<file path="src/rtl/uart_rx_unit_if.sv">
// Receive-side bundle for uart_rx_unit: serial line in, byte FIFO read port,
// status flags and the FSM state for observation.
interface uart_rx_unit_if;
  logic       uart_input_line;
  logic       uart_fifo_read_en;
  logic [7:0] uart_fifo_data;
  logic       fifo_empty;
  logic       fifo_out_valid;
  logic       frame_error;
  logic       overrun;
  logic       parity_error;
  logic [2:0] rx_state;

  // Read handshake: uart_fifo_read_en while !fifo_empty pops the head byte;
  // that byte appears on uart_fifo_data with fifo_out_valid high for exactly
  // the next cycle. A request while fifo_empty is ignored (no valid pulse).
  modport slave (
    input  uart_input_line, uart_fifo_read_en,
    output uart_fifo_data, fifo_empty, fifo_out_valid,
    output frame_error, overrun, parity_error, rx_state
  );

  modport master (
    output uart_input_line, uart_fifo_read_en,
    input  uart_fifo_data, fifo_empty, fifo_out_valid,
    input  frame_error, overrun, parity_error, rx_state
  );
endinterface

</file>
<file path="src/rtl/uart_rx_unit.sv">
// UART receiver (8 data bits, LSB first) feeding a DEPTH-entry byte FIFO.
// Define UART_RX_PARITY_EN to expect an even parity bit before the stop bit.
module uart_rx_unit #(
  parameter int DEPTH      = 32,
  parameter int CLOCK_FREQ = 50_000_000,
  parameter int BAUD_RATE  = 115200
) (
  input logic         clk,
  input logic         rst,
  uart_rx_unit_if.slave bus
);
  localparam int BAUD_TICKS = CLOCK_FREQ / BAUD_RATE;
  localparam int CNT_W      = $clog2(BAUD_TICKS + 1);
  localparam int AW         = $clog2(DEPTH);

  localparam logic [CNT_W-1:0] HALF_M1 = CNT_W'(BAUD_TICKS / 2 - 1);
  localparam logic [CNT_W-1:0] FULL_M1 = CNT_W'(BAUD_TICKS - 1);

  localparam logic [2:0] IDLE   = 3'd0;
  localparam logic [2:0] START  = 3'd1;
  localparam logic [2:0] DATA   = 3'd2;
  localparam logic [2:0] PARITY = 3'd3;
  localparam logic [2:0] STOP   = 3'd4;
  localparam logic [2:0] BREAK  = 3'd5;

  logic             sync1, sync2, sync_prev;
  logic [2:0]       state;
  logic [CNT_W-1:0] baud_cnt;
  logic [2:0]       bit_idx;
  logic [7:0]       shift;
  logic             tick;
  logic             par_ok;
  logic             push;

  assign tick = (baud_cnt == FULL_M1);

`ifdef UART_RX_PARITY_EN
  logic par_bad;
  assign par_ok = !par_bad;
`else
  assign par_ok = 1'b1;
`endif

  // A byte is accepted on the stop-bit sample; errors are registered pulses.
  assign push = (state == STOP) && tick && sync2 && par_ok;

  always_ff @(posedge clk) begin
    if (rst) begin
      sync1           <= 1'b1;
      sync2           <= 1'b1;
      sync_prev       <= 1'b1;
      state           <= IDLE;
      baud_cnt        <= '0;
      bit_idx         <= '0;
      shift           <= '0;
      bus.frame_error <= 1'b0;
`ifdef UART_RX_PARITY_EN
      par_bad          <= 1'b0;
      bus.parity_error <= 1'b0;
`endif
    end else begin
      sync1           <= bus.uart_input_line;
      sync2           <= sync1;
      sync_prev       <= sync2;
      bus.frame_error <= 1'b0;
`ifdef UART_RX_PARITY_EN
      bus.parity_error <= 1'b0;
`endif
      case (state)
        IDLE: begin
          baud_cnt <= '0;
          bit_idx  <= '0;
          if (sync_prev && !sync2) state <= START;
        end
        START: begin
          if (baud_cnt == HALF_M1) begin
            baud_cnt <= '0;
            state    <= sync2 ? IDLE : DATA;
          end else begin
            baud_cnt <= baud_cnt + 1'b1;
          end
        end
        DATA: begin
          if (tick) begin
            baud_cnt <= '0;
            shift    <= {sync2, shift[7:1]};
            bit_idx  <= bit_idx + 1'b1;
`ifdef UART_RX_PARITY_EN
            if (bit_idx == 3'd7) state <= PARITY;
`else
            if (bit_idx == 3'd7) state <= STOP;
`endif
          end else begin
            baud_cnt <= baud_cnt + 1'b1;
          end
        end
        PARITY: begin
`ifdef UART_RX_PARITY_EN
          if (tick) begin
            baud_cnt <= '0;
            par_bad  <= (sync2 != ^shift);
            state    <= STOP;
          end else begin
            baud_cnt <= baud_cnt + 1'b1;
          end
`else
          state <= IDLE;
`endif
        end
        STOP: begin
          if (tick) begin
            baud_cnt <= '0;
            if (!sync2) begin
              bus.frame_error <= 1'b1;
              state           <= BREAK;
            end else begin
`ifdef UART_RX_PARITY_EN
              bus.parity_error <= par_bad;
`endif
              state <= IDLE;
            end
          end else begin
            baud_cnt <= baud_cnt + 1'b1;
          end
        end
        BREAK: begin
          // Held-low line must return high before another start is seen.
          if (sync2) state <= IDLE;
        end
        default: state <= IDLE;
      endcase
    end
  end

`ifndef UART_RX_PARITY_EN
  assign bus.parity_error = 1'b0;
`endif

  logic [7:0]  mem [DEPTH];
  logic [AW-1:0] wr_ptr, rd_ptr;
  logic [AW:0]   count;
  logic          full, pop, push_ok;

  // Occupancy never exceeds DEPTH, so its MSB alone marks full.
  assign full    = count[AW];
  assign pop     = bus.uart_fifo_read_en && (count != '0);
  assign push_ok = push && !full;

  always_ff @(posedge clk) begin
    if (push_ok) mem[wr_ptr] <= shift;
  end

  always_ff @(posedge clk) begin
    if (rst) begin
      wr_ptr             <= '0;
      rd_ptr             <= '0;
      count              <= '0;
      bus.uart_fifo_data <= 8'h00;
      bus.fifo_out_valid <= 1'b0;
      bus.overrun        <= 1'b0;
    end else begin
      bus.fifo_out_valid <= pop;
      if (pop) begin
        bus.uart_fifo_data <= mem[rd_ptr];
        rd_ptr             <= rd_ptr + 1'b1;
      end
      if (push_ok) wr_ptr <= wr_ptr + 1'b1;
      if (push && full) bus.overrun <= 1'b1;
      case ({push_ok, pop})
        2'b10:   count <= count + 1'b1;
        2'b01:   count <= count - 1'b1;
        default: count <= count;
      endcase
    end
  end

  assign bus.fifo_empty = (count == '0);
  assign bus.rx_state   = state;
endmodule

</file>
<file path="src/flat_wrapper.sv">
// flat-port wrapper written by rule: the top's interface ports become plain ports
module uart_rx_unit_flat 
#(
  parameter int DEPTH      = 32,
  parameter int CLOCK_FREQ = 50_000_000,
  parameter int BAUD_RATE  = 115200
)
  (clk, rst, bus_uart_input_line, bus_uart_fifo_read_en, bus_uart_fifo_data, bus_fifo_empty, bus_fifo_out_valid, bus_frame_error, bus_overrun, bus_parity_error, bus_rx_state);
  uart_rx_unit_if bus_i ();
  input logic clk;
  input logic rst;
  input wire logic [$bits(bus_i.uart_input_line)-1:0] bus_uart_input_line;
  input wire logic [$bits(bus_i.uart_fifo_read_en)-1:0] bus_uart_fifo_read_en;
  output wire logic [$bits(bus_i.uart_fifo_data)-1:0] bus_uart_fifo_data;
  output wire logic [$bits(bus_i.fifo_empty)-1:0] bus_fifo_empty;
  output wire logic [$bits(bus_i.fifo_out_valid)-1:0] bus_fifo_out_valid;
  output wire logic [$bits(bus_i.frame_error)-1:0] bus_frame_error;
  output wire logic [$bits(bus_i.overrun)-1:0] bus_overrun;
  output wire logic [$bits(bus_i.parity_error)-1:0] bus_parity_error;
  output wire logic [$bits(bus_i.rx_state)-1:0] bus_rx_state;
  assign bus_i.uart_input_line = bus_uart_input_line;
  assign bus_i.uart_fifo_read_en = bus_uart_fifo_read_en;
  assign bus_uart_fifo_data = bus_i.uart_fifo_data;
  assign bus_fifo_empty = bus_i.fifo_empty;
  assign bus_fifo_out_valid = bus_i.fifo_out_valid;
  assign bus_frame_error = bus_i.frame_error;
  assign bus_overrun = bus_i.overrun;
  assign bus_parity_error = bus_i.parity_error;
  assign bus_rx_state = bus_i.rx_state;
  uart_rx_unit #(.DEPTH(DEPTH), .CLOCK_FREQ(CLOCK_FREQ), .BAUD_RATE(BAUD_RATE)) u_core (.clk(clk), .rst(rst), .bus(bus_i));
endmodule
</file>
<file path="config.mk">
export PLATFORM = asap7
export DESIGN_NAME = uart_rx_unit_flat
export DESIGN_NICKNAME = d
export VERILOG_FILES = /design/src/rtl/uart_rx_unit_if.sv /design/src/rtl/uart_rx_unit.sv /design/src/flat_wrapper.sv
export SDC_FILE = /design/constraint.sdc
export NUM_CORES = 1
export LEC_CHECK = 0
export BUFFER_PORTS_ARGS = -buffer_cell BUFx4_ASAP7_75t_R
export CAP_MARGIN = 30
export CORE_ASPECT_RATIO = 1.4
export CORE_MARGIN = 1
export CORE_UTILIZATION = 42
export CORNER = WC
export CTS_CLUSTER_DIAMETER = 25
export DETAILED_ROUTE_END_ITERATION = 12
export PLACE_DENSITY = 0.63
export SYNTH_ARGS = -nofsm -noshare
export SYNTH_HDL_FRONTEND = slang
export SYNTH_SLANG_ARGS = --single-unit
export TNS_END_PERCENT = 20
</file>
<file path="constraint.sdc">
# times in ps, capacitances in fF
create_clock -name clk -period 740 [get_ports clk]
set_input_delay 74 -clock clk [delete_from_list [all_inputs] [get_ports clk]]
set_output_delay 74 -clock clk [all_outputs]
set_load 2 [all_outputs]
</file>
==> results.py, run 1 <==
metrics = {
    "outcome": {
        "outcome": "complete, no violations",
    },
    "global_routing": {
        "global_route.usage.total_pct": 8.78,
        "maximum_number_of_pins_on_one_net_before_global_route_repair": 79,
        "total_congestion_overflow_after_global_routing": 0,
        "grt_pass1_wl_um": 6900,
        "first_global_vias": 12409,
    },
    "sta": {
        "whs_ps": 12.0,
        "fmax_ghz": 1.69,
        "setup_viol": 0,
        "unrepaired_setup_endpoints_after_global_routing": "no",
        "clock_skew_ps": 14.8,
        "slew_headroom_pct": 10.3,
        "timing.final.hold_violations": 0,
        "max_slew.worst_pin.slew_ps": 287,
        "finalCriticalPeriod_ps": 590,
        "timing.setup.tns_ps": 0,
        "min_period_over_period_pct": 79.8,
        "final_max_slew_violation_count": 0,
    },
    "worst_hold_path": {
        "worstHoldPathCells": 3,
        "hold_path_class": "input port to flop",
        "hold_start": "rst",
        "worstHoldEndpoint": "u_core.bus.rx_state[2]",
    },
    "critical_path": {
        "crit_required_ps": 833,
        "highest_net_fanout_along_the_worst_path": 22,
        "rr_startpoint": "u_core.baud_cnt[0]",
        "start_kind": "flop",
        "path_class": "flop to flop",
        "r2r_slack_ps": 150,
        "worstPathArrival_ps": 684,
        "ff2ff_path_depth": 6,
        "reg2reg_to": "u_core.mem[29][7]",
        "critical_path.endpoint_type": "flop",
    },
    "place": {
        "hpwlAfterDp_um": 3130,
        "io_buffers": 18,
        "gp_routability_congestion": 0.559,
        "placedCellCount": 1793,
    },
    "pwr": {
        "total_leakage_power_nw": 3140,
        "power.sequential.fraction_pct": 43.6,
        "cellInternalPower_w": 0.000677,
        "comb_power_share_pct": 24.5,
        "netSwitchingPower_w": 0.000279,
        "power_switching_share_pct": 29.1,
        "power_density_nw_per_um2": 4260,
        "clkPwrFrac_pct": 31.9,
        "vdd_ir_drop_max_uv": 2000,
        "totalPowerFinal_w": 0.000960,
    },
    "clocking": {
        "cts.clk_slew.worst_paths_ps": 26,
        "post-cts-setup-buffer-count": 0,
        "clock-sinks": 309,
        "worstSkewPairLatency_ps": 128,
        "htree_levels": 1,
        "cts_max_path_buffers": 3,
        "cts_tree": "built",
        "postCtsHoldBufs": 2,
        "cts_resized": 0,
        "numCtsBuffers": 18,
        "clock_root_cell": "BUFx8_ASAP7_75t_R",
    },
    "drt": {
        "vias": 13755,
        "drt_iter0_drc": 261,
        "drt_pass1_iterations": 4,
        "routedWlPerCell_um": 2.48,
        "routed_via_density": 7.53,
        "wl_um": 4540,
        "drc_errors": 0,
        "drtAntennaViolNets": 0,
    },
    "die": {
        "fp.dieH_um": 28.9,
        "core_area_sq_um": 512,
        "core.rowCount": 99,
        "die_area_sq_um": 615,
        "die_w_um": 21.2,
        "initial_utilization_pct": 42.5,
        "ios": 20,
    },
    "logic_synthesis": {
        "post-synth-top-area-fraction_pct": 41.4,
        "synthFlopType": "DFFHQNx1_ASAP7_75t_R",
        "synth_cell_types": 43,
        "ys_async_sr_fraction_pct": 0,
        "net_count_after_synthesis": 1693,
        "yosysSeqAreaShare_pct": 41.4,
        "post-synth-top-area-cell": "DFFHQNx1_ASAP7_75t_R",
        "syn_area_per_cell_sq_um": 0.129,
        "syn_area_sq_um": 218,
        "netlist_instances": 1688,
        "yosysWarnings": 1,
        "synth_area_leaders": "DFFHQNx1_ASAP7_75t_R (41%), NAND2x1_ASAP7_75t_R (13%), OA21x2_ASAP7_75t_R (8.8%)",
        "ys_seq_elements": 309,
    },
    "cells_and_area": {
        "final-instance-count-excl-fill": 1827,
        "area_growth_pct": 3.45,
        "layout.nets": 1622,
        "num_antenna_cells": 0,
        "postLayoutCoreUtil_pct": 43.9,
        "post_route_cells_drive_above_1_share_pct": 36.6,
    },
    "run": {
        "max_cap_violations": 0,
    },
}
==> flip-flops by register name (all words and copies together), names as in the netlist, 5 cells and up <==
signal,cells
u_core.baud_cnt,9
u_core.bus.uart_fifo_data,8
u_core.count,6
u_core.mem,256
u_core.rd_ptr,5
u_core.shift,8
u_core.wr_ptr,5
==> placed cells by master (no fill, tap or decap), types with 3 or more instances in the layout <==
cell type,instances
AND2x2_ASAP7_75t_R,155
AND2x4_ASAP7_75t_R,6
AND3x1_ASAP7_75t_R,23
AND4x1_ASAP7_75t_R,4
AND4x2_ASAP7_75t_R,3
AND5x1_ASAP7_75t_R,7
AND5x2_ASAP7_75t_R,3
AO21x1_ASAP7_75t_R,36
AO221x1_ASAP7_75t_R,8
AO33x2_ASAP7_75t_R,15
AOI21x1_ASAP7_75t_R,110
BUFx10_ASAP7_75t_R,6
BUFx16f_ASAP7_75t_R,16
BUFx2_ASAP7_75t_R,16
BUFx4_ASAP7_75t_R,18
BUFx6f_ASAP7_75t_R,3
BUFx8_ASAP7_75t_R,3
DFFHQNx1_ASAP7_75t_R,300
DFFHQNx2_ASAP7_75t_R,8
INVx1_ASAP7_75t_R,140
INVx2_ASAP7_75t_R,4
INVx3_ASAP7_75t_R,3
NAND2x1_ASAP7_75t_R,331
NAND2x2_ASAP7_75t_R,5
NOR2x1_ASAP7_75t_R,19
NOR3x1_ASAP7_75t_R,3
OA211x2_ASAP7_75t_R,111
OA21x2_ASAP7_75t_R,188
OR2x2_ASAP7_75t_R,6
OR3x1_ASAP7_75t_R,11
OR4x1_ASAP7_75t_R,30
OR4x2_ASAP7_75t_R,3
XNOR2x2_ASAP7_75t_R,12
==> worst max path at each step <==
stage | from | end | slack [ps] | cells past startpoint
CTS | u_core.baud_cnt[0] | u_core.mem[25][7] | 158 | 6
global route | u_core.baud_cnt[2] | u_core.mem[29][7] | 132 | 6
detailed placement | u_core.bus.rx_state[2] | u_core.count[2] | 168 | 9
finish | u_core.baud_cnt[0] | u_core.mem[29][7] | 150 | 6
global placement | u_core.bus.rx_state[2] | u_core.count[2] | 171 | 9
floorplan | u_core.sync2 | u_core.count[2] | 198 | 11
==> power by group through the flow <==
| stage | logic [W] | clock network [W] | registers (W) |
|---|---|---|---|
| floorplan | 0.000201 | 0 | 0.000428 |
| global placement | 0.000236 | 0 | 0.000431 |
| detailed placement | 0.000236 | 0 | 0.000431 |
| CTS | 0.000237 | 0.000310 | 0.000418 |
| global route | 0.000245 | 0.000321 | 0.000418 |
| finish | 0.000235 | 0.000306 | 0.000418 |
==> area by class of cell <==
| class | instances | area [sq um] |
|---|---|---|
| Tie cell | 1 | 0.0437 |
| Inverter | 146 | 6.55 |
| Multi-Input combinational cell | 1104 | 111 |
| Sequential cell | 309 | 90.3 |
| Fill cell | 2514 | 287 |
| Tap cell | 198 | 5.77 |
| Clock buffer | 30 | 7.70 |
| Timing Repair Buffer | 37 | 3.53 |
| Clock inverter | 2 | 0.146 |
==> stage by stage <==
step	cell area (sq um)	setup WS, ps
after detailed placement	217	168
final	225	150
after global placement	217	171
after floorplan	218	198
after global routing	225	132
after CTS	225	158
==> worst max-delay path, stage by stage (launching register included) <==
cell and delay [ps]:
DFFHQNx1_ASAP7_75t_R 104, INVx2_ASAP7_75t_R 32, AND5x2_ASAP7_75t_R 83, AND5x2_ASAP7_75t_R 131, NAND2x1_ASAP7_75t_R 106, AND2x2_ASAP7_75t_R 64
AOI21x1_ASAP7_75t_R 19
==> logic make-up (layout without fill, tap and decap cells) <==
family          Yosys count  count (layout)  share of synthesized area [%]
flops                   309             309                           41.4
buf+inv                 274             215                           7.50
xor+xnor                 13              13                          0.958
fa+ha+maj                 2               2                          0.154
compound gates          475             475                           24.1
other cells               1               1                         0.0201
simple gates            614             614                           25.9
==> per-layer routing <==
metal	part of all wire, %	global-route usage [%]	wire length [um]
M7	0	0	0
M6	0	0	0
M5	1.0	1.07	47
M4	5.3	1.13	241
M3	56	20.8	2520
M2	38	19.0	1730
==> synthesized netlist by cell type, types with 3 or more instances <==
| cell | count |
|---|---|
| NAND2x1_ASAP7_75t_R | 331 |
| DFFHQNx1_ASAP7_75t_R | 309 |
| OA21x2_ASAP7_75t_R | 188 |
| AND2x2_ASAP7_75t_R | 155 |
| INVx1_ASAP7_75t_R | 141 |
| OA211x2_ASAP7_75t_R | 111 |
| AOI21x1_ASAP7_75t_R | 110 |
| BUFx2_ASAP7_75t_R | 102 |
| AO21x1_ASAP7_75t_R | 36 |
| OR4x1_ASAP7_75t_R | 30 |
| AND3x1_ASAP7_75t_R | 23 |
| BUFx3_ASAP7_75t_R | 22 |
| NOR2x1_ASAP7_75t_R | 19 |
| AO33x2_ASAP7_75t_R | 15 |
| XNOR2x2_ASAP7_75t_R | 12 |
| OR3x1_ASAP7_75t_R | 11 |
| AO221x1_ASAP7_75t_R | 8 |
| AND5x1_ASAP7_75t_R | 7 |
| AND2x4_ASAP7_75t_R | 6 |
| OR2x2_ASAP7_75t_R | 6 |
| NAND2x2_ASAP7_75t_R | 5 |
| AND4x1_ASAP7_75t_R | 4 |
| INVx2_ASAP7_75t_R | 4 |
| AND4x2_ASAP7_75t_R | 3 |
| AND5x2_ASAP7_75t_R | 3 |
| BUFx4f_ASAP7_75t_R | 3 |
| NOR3x1_ASAP7_75t_R | 3 |
| OR4x2_ASAP7_75t_R | 3 |
No activity file was read; power rests on OpenSTA's default activity.
==> run 2: changes to the inputs <==
--- a/config.mk
+++ b/config.mk
@@ -13,7 +13,7 @@
 export CORNER = WC
 export CTS_CLUSTER_DIAMETER = 25
 export DETAILED_ROUTE_END_ITERATION = 12
-export PLACE_DENSITY = 0.63
+export PLACE_DENSITY = 0.65
 export SYNTH_ARGS = -nofsm -noshare
 export SYNTH_HDL_FRONTEND = slang
 export SYNTH_SLANG_ARGS = --single-unit
==> constraint.sdc (replaced) <==
# times in ps, capacitances in fF
create_clock -name clk -period 520 [get_ports clk]
set_input_delay 52 -clock clk [delete_from_list [all_inputs] [get_ports clk]]
set_output_delay 52 -clock clk [all_outputs]
set_load 2 [all_outputs]
==> results.py, run 2 (synthesized netlist as in run 1, its figures left out) <==
metrics = {
    "outcome": {
        "outcome": "complete, no violations",
    },
    "drt": {
        "routedWlPerCell_um": 2.39,
        "drt_pass1_iterations": 4,
        "vias": 14125,
        "routed_via_density": 7.51,
        "wl_um": 4500,
        "drt_iter0_drc": 304,
        "drtAntennaViolNets": 0,
        "drc_errors": 0,
    },
    "sta": {
        "min_period_over_period_pct": 98.3,
        "clock_skew_ps": 13.1,
        "setup_viol": 0,
        "final_max_slew_violation_count": 0,
        "max_slew.worst_pin.slew_ps": 235,
        "timing.final.hold_violations": 0,
        "finalCriticalPeriod_ps": 511,
        "fmax_ghz": 1.96,
        "whs_ps": 8.68,
        "unrepaired_setup_endpoints_after_global_routing": "yes",
        "slew_headroom_pct": 26.5,
    },
    "die": {
        "core.rowCount": 99,
        "die_w_um": 21.2,
        "die_area_sq_um": 615,
        "core_area_sq_um": 512,
        "ios": 20,
        "fp.dieH_um": 28.9,
        "initial_utilization_pct": 42.5,
    },
    "global_routing": {
        "grt_pass1_wl_um": 6870,
        "global_route.usage.total_pct": 8.68,
        "maximum_number_of_pins_on_one_net_before_global_route_repair": 50,
        "first_global_vias": 12703,
        "total_congestion_overflow_after_global_routing": 0,
    },
    "pwr": {
        "totalPowerFinal_w": 0.00137,
        "total_leakage_power_nw": 3270,
        "vdd_ir_drop_max_uv": 2460,
        "power_density_nw_per_um2": 5970,
    },
    "critical_path": {
        "worstPathBufferInverterCount": 1,
        "ff2ff_path_depth": 9,
        "cp_slowest_cell": "DFFHQNx1_ASAP7_75t_R",
        "highest_net_fanout_along_the_worst_path": 5,
        "crit_required_ps": 637,
        "critical_path_cell_count": 9,
        "cp_cell_sequence": "OR4x1 -> OR4x1 -> OA21x2 -> FAx1 -> BUFx3 -> OR3x1 -> NOR2x1 -> OA211x2 -> OR3x1",
        "worstPathArrival_ps": 628,
        "start_kind": "flop",
        "critical_path.endpoint_type": "flop",
        "path_delay_family": "simple AND/OR/NAND/NOR gates",
        "worst_path_largest_cell_delay_ps": 102,
        "path_class": "flop to flop",
    },
    "clocking": {
        "cts_tree": "built",
        "cts_max_path_buffers": 3,
        "cts.clk_slew.worst_paths_ps": 25,
        "worstSkewPairLatency_ps": 127,
        "clock_root_cell": "BUFx8_ASAP7_75t_R",
        "clock-sinks": 309,
        "numCtsBuffers": 18,
        "htree_levels": 1,
    },
    "place": {
        "io_buffers": 18,
        "hpwlAfterDp_um": 3170,
        "gp_routability_congestion": 0.576,
    },
    "run": {
        "max_cap_violations": 0,
    },
    "cells_and_area": {
        "post_route_cells_drive_above_1_share_pct": 38.6,
        "largestRegisters": "u_core.mem: 256 flops, u_core.baud_cnt: 9 flops",
        "final_common_cell": "NAND2x1_ASAP7_75t_R",
        "most_frequent_cells_in_the_layout": "NAND2x1_ASAP7_75t_R (332), DFFHQNx1_ASAP7_75t_R (300), OA21x2_ASAP7_75t_R (188)",
        "largest_register_ffs": 256,
        "area_growth_pct": 5.67,
        "largest_register": "u_core.mem",
        "postLayoutCoreUtil_pct": 44.9,
        "layout.nets": 1678,
        "num_antenna_cells": 0,
    },
    "worst_hold_path": {
        "worstHoldPathCells": 3,
        "hold_path_class": "input port to flop",
    },
}
==> run 2: worst min-delay path, stage by stage <==
cell and delay (ps):
BUFx2_ASAP7_75t_R 23, BUFx4_ASAP7_75t_R 44, OR2x2_ASAP7_75t_R 37
==> run 2: where the power goes <==
| part | internal (W) | switching [W] |
|---|---|---|
| sequential | 0.000581 | 0.00000841 |
| clock | 0.000233 | 0.000192 |
| combinational | 0.000154 | 0.000201 |
| total | 0.000969 | 0.000401 |
==> run 2: path summary, 6_finish.rpt <==
| kind | from | endpoint | slack (ps) |
|---|---|---|---|
| worst max-delay path | u_core.baud_cnt[0] | u_core.count[4] | 9 |
| worst min-delay path | rst | u_core.sync1 | 9 |
| worst max register to register | u_core.baud_cnt[0] | u_core.count[4] | 9 |
| worst min register to register | u_core.sync1 | u_core.sync2 | 68 |
==> run 2: cell type report <==
| type | instances | area [sq um] |
|---|---|---|
| tap | 198 | 5.77 |
| sequential | 309 | 90.3 |
| timing repair buffer | 92 | 8.34 |
| multi-input combinational | 1105 | 111 |
| fill | 2538 | 282 |
| clock buffer | 29 | 7.41 |
| clock inverter | 1 | 0.321 |
| tie | 1 | 0.0437 |
| inverter | 146 | 6.55 |
==> run 2: per-stage QoR <==
step | TNS (ps) | instances | cell area [sq um] | worst slack [ps]
global placement | 0 | 1840 | 221 | 18.4
detailed placement | 0 | 1840 | 221 | 11.3
global route | -6.08 | 1881 | 230 | -5.76
floorplan | -14.1 | 1688 | 218 | -14.1
finish | 0 | 1881 | 230 | 9.07
CTS | 0 | 1874 | 229 | 2.37
==> run 2: repair_timing <==
| item | CTS | global route |
|---|---|---|
| hold endpoints to repair | 6 | 0 |
| hold buffers | 4 | 0 |
| gates resized for setup | 0 | 6 |
| setup buffers | 0 | 6 |
| setup endpoints to repair | 0 | 79 |
==> run 2: metal layers <==
metal	global-route usage [%]	up-vias	wire (um)
M7	0	-	0
M6	0	0	0
M5	1.63	0	102
M4	0.932	61	239
M3	20.2	498	2450
M2	18.8	7989	1700
M1	-	5577	-
==> run 3: changes to the inputs <==
==> constraint.sdc (replaced) <==
# times in ps, capacitances in fF
create_clock -name clk -period 520 [get_ports clk]
set_input_delay 104 -clock clk [delete_from_list [all_inputs] [get_ports clk]]
set_output_delay 104 -clock clk [all_outputs]
set_load 2 [all_outputs]
==> results.py, run 3 (synthesized netlist as in run 1, its figures left out) <==
metrics = {
    "sta": {
        "unrepaired_setup_endpoints_after_global_routing": "no",
        "min_period_over_period_pct": 98.5,
        "finalCriticalPeriod_ps": 512,
        "setup_viol": 0,
        "clock_skew_ps": 13.6,
        "fmax_ghz": 1.95,
        "max_slew.worst_pin.slew_ps": 229,
        "slew_headroom_pct": 28.3,
        "final_max_slew_violation_count": 0,
        "timing.final.hold_violations": 0,
        "setup_ws_ps": 7.90,
    },
    "critical_path": {
        "path_class": "flop to flop",
        "worstPathArrival_ps": 628,
        "crit_required_ps": 636,
        "highest_net_fanout_along_the_worst_path": 32,
        "critical_path.endpoint_type": "flop",
        "reg2reg_to": "u_core.bus.uart_fifo_data[5]",
        "rr_startpoint": "u_core.rd_ptr[0]",
        "start_kind": "flop",
        "r2r_slack_ps": 8,
        "ff2ff_path_depth": 7,
    },
    "place": {
        "dpl_worst_slack_ps": 11.3,
        "io_buffers": 18,
        "hpwlAfterDp_um": 3180,
        "gp_routability_congestion": 0.588,
        "placedCellCount": 1842,
    },
    "global_routing": {
        "first_global_vias": 12571,
        "total_congestion_overflow_after_global_routing": 0,
        "maximum_number_of_pins_on_one_net_before_global_route_repair": 39,
        "grt_most_used_layer": "M3",
        "gr-usage-m3_pct": 20.0,
        "gr-usage-m2_pct": 18.6,
        "global_route.usage.total_pct": 8.60,
        "grt_pass1_wl_um": 6790,
        "gr-usage-m4_pct": 0.881,
    },
    "cells_and_area": {
        "n_fill_cell": 2458,
        "area_growth_pct": 5.39,
        "final_common_cell": "NAND2x1_ASAP7_75t_R",
        "largest_register_ffs": 256,
        "post_route_cells_drive_above_1_share_pct": 38.6,
        "most_frequent_cells_in_the_layout": "NAND2x1_ASAP7_75t_R (331), DFFHQNx1_ASAP7_75t_R (300), OA21x2_ASAP7_75t_R (188)",
        "layout.nets": 1674,
        "final-instance-count-excl-fill": 1879,
        "num_antenna_cells": 0,
        "largest_register": "u_core.mem",
        "largestRegisters": "u_core.mem: 256 flops, u_core.baud_cnt: 9 flops",
    },
    "drt": {
        "drt_pass1_iterations": 4,
        "routed_via_density": 7.42,
        "drc_errors": 0,
        "drtAntennaViolNets": 0,
        "drt_iter0_drc": 290,
        "vias": 13945,
        "routedWlPerCell_um": 2.38,
        "wl_um": 4480,
    },
    "pwr": {
        "cellInternalPower_w": 0.000962,
        "power_density_nw_per_um2": 5950,
        "comb_power_share_pct": 25.9,
        "vdd_ir_drop_max_uv": 2850,
        "total_leakage_power_nw": 3260,
        "power_switching_share_pct": 29.3,
        "power.sequential.fraction_pct": 43.3,
        "netSwitchingPower_w": 0.000400,
        "clkPwrFrac_pct": 30.8,
    },
    "clocking": {
        "htree_levels": 1,
        "cts_tree": "built",
        "cts_max_path_buffers": 3,
        "clock_root_cell": "BUFx8_ASAP7_75t_R",
        "numCtsBuffers": 18,
        "postCtsHoldBufs": 0,
        "clock-sinks": 309,
        "worstSkewPairLatency_ps": 127,
        "cts.clk_slew.worst_paths_ps": 25,
    },
    "die": {
        "fp.dieH_um": 28.9,
        "ios": 20,
        "die_w_um": 21.2,
        "die_area_sq_um": 615,
        "core.rowCount": 99,
        "core_area_sq_um": 512,
        "initial_utilization_pct": 42.5,
    },
    "worst_hold_path": {
        "worstHoldEndpoint": "u_core.bit_idx[1]",
        "hold_start": "rst",
        "hold_path_class": "input port to flop",
        "worstHoldPathCells": 2,
    },
    "run": {
        "max_cap_violations": 0,
    },
    "outcome": {
        "outcome": "complete, no violations",
    },
}
-- run 3: critical path, stage by stage, from the launching register on --
cell                  delay [ps]
DFFHQNx3_ASAP7_75t_R         137
INVx6_ASAP7_75t_R             48
BUFx10_ASAP7_75t_R            62
NAND2x1_ASAP7_75t_R           18
OA211x2_ASAP7_75t_R           57
OR4x1_ASAP7_75t_R             73
AO221x1_ASAP7_75t_R           58
OA21x2_ASAP7_75t_R            38
-- run 3: how the worst max path moves through the flow --
stage,from,end,slack (ps),cells after the start
2_1_floorplan,u_core.sync2,u_core.count[2],-14,11
3_3_place_gp,u_core.baud_cnt[6],u_core.mem[13][5],17,6
3_5_place_dp,u_core.baud_cnt[0],u_core.mem[19][3],11,7
4_1_cts,u_core.baud_cnt[6],u_core.mem[13][2],4,6
5_1_grt,u_core.rd_ptr[0],u_core.bus.uart_fifo_data[5],0.2,7
6_report,u_core.rd_ptr[0],u_core.bus.uart_fifo_data[5],8,7
-- run 3: per-layer routing --
layer | share of wire, % | wire [um]
M7 | 0 | 0
M6 | 0 | 0
M5 | 2.3 | 104
M4 | 5.0 | 222
M3 | 55 | 2440
M2 | 38 | 1710
-- run 3: what timing repair did --
action / CTS / global route
resized for setup: 0 / 6
setup buffers: 0 / 5
setup endpoints to repair: 0 / 69
-- run 3: area by class of cell --
cell class / count / area [sq um] / area share, %
clock buffer: 29 / 7.23 / 3.15
clock inverter: 3 / 0.262 / 0.114
inverter: 146 / 6.55 / 2.85
multi-input combinational: 1104 / 111 / 48.5
sequential: 309 / 90.3 / 39.3
tap: 198 / 5.77 / 2.52
tie: 1 / 0.0437 / 0.0191
timing repair buffer: 89 / 8.09 / 3.53
-- run 3: through the flow --
step / hold WS (ps) / utilization (%) / total power (W) / TNS, ps / cell area [sq um]
after detailed placement: 68.0 / 43.2 / 0.000963 / 0 / 221
final: 22.7 / 44.8 / 0.00137 / 0 / 229
after CTS: 19.3 / 44.7 / 0.00137 / 0 / 229
after global placement: 68.2 / 43.2 / 0.000962 / 0 / 221
after floorplan: 67.4 / - / 0.000893 / -14.1 / 218
after global routing: 16.2 / 44.8 / 0.00140 / 0 / 229
-- run 3: power groups by stage --
stage | clock network (W) | registers (W) | logic (W)
floorplan | 0 | 0.000609 | 0.000285
CTS | 0.000425 | 0.000591 | 0.000354
finish | 0.000421 | 0.000591 | 0.000354
detailed placement | 0 | 0.000610 | 0.000353
global placement | 0 | 0.000610 | 0.000352
global route | 0.000440 | 0.000591 | 0.000368
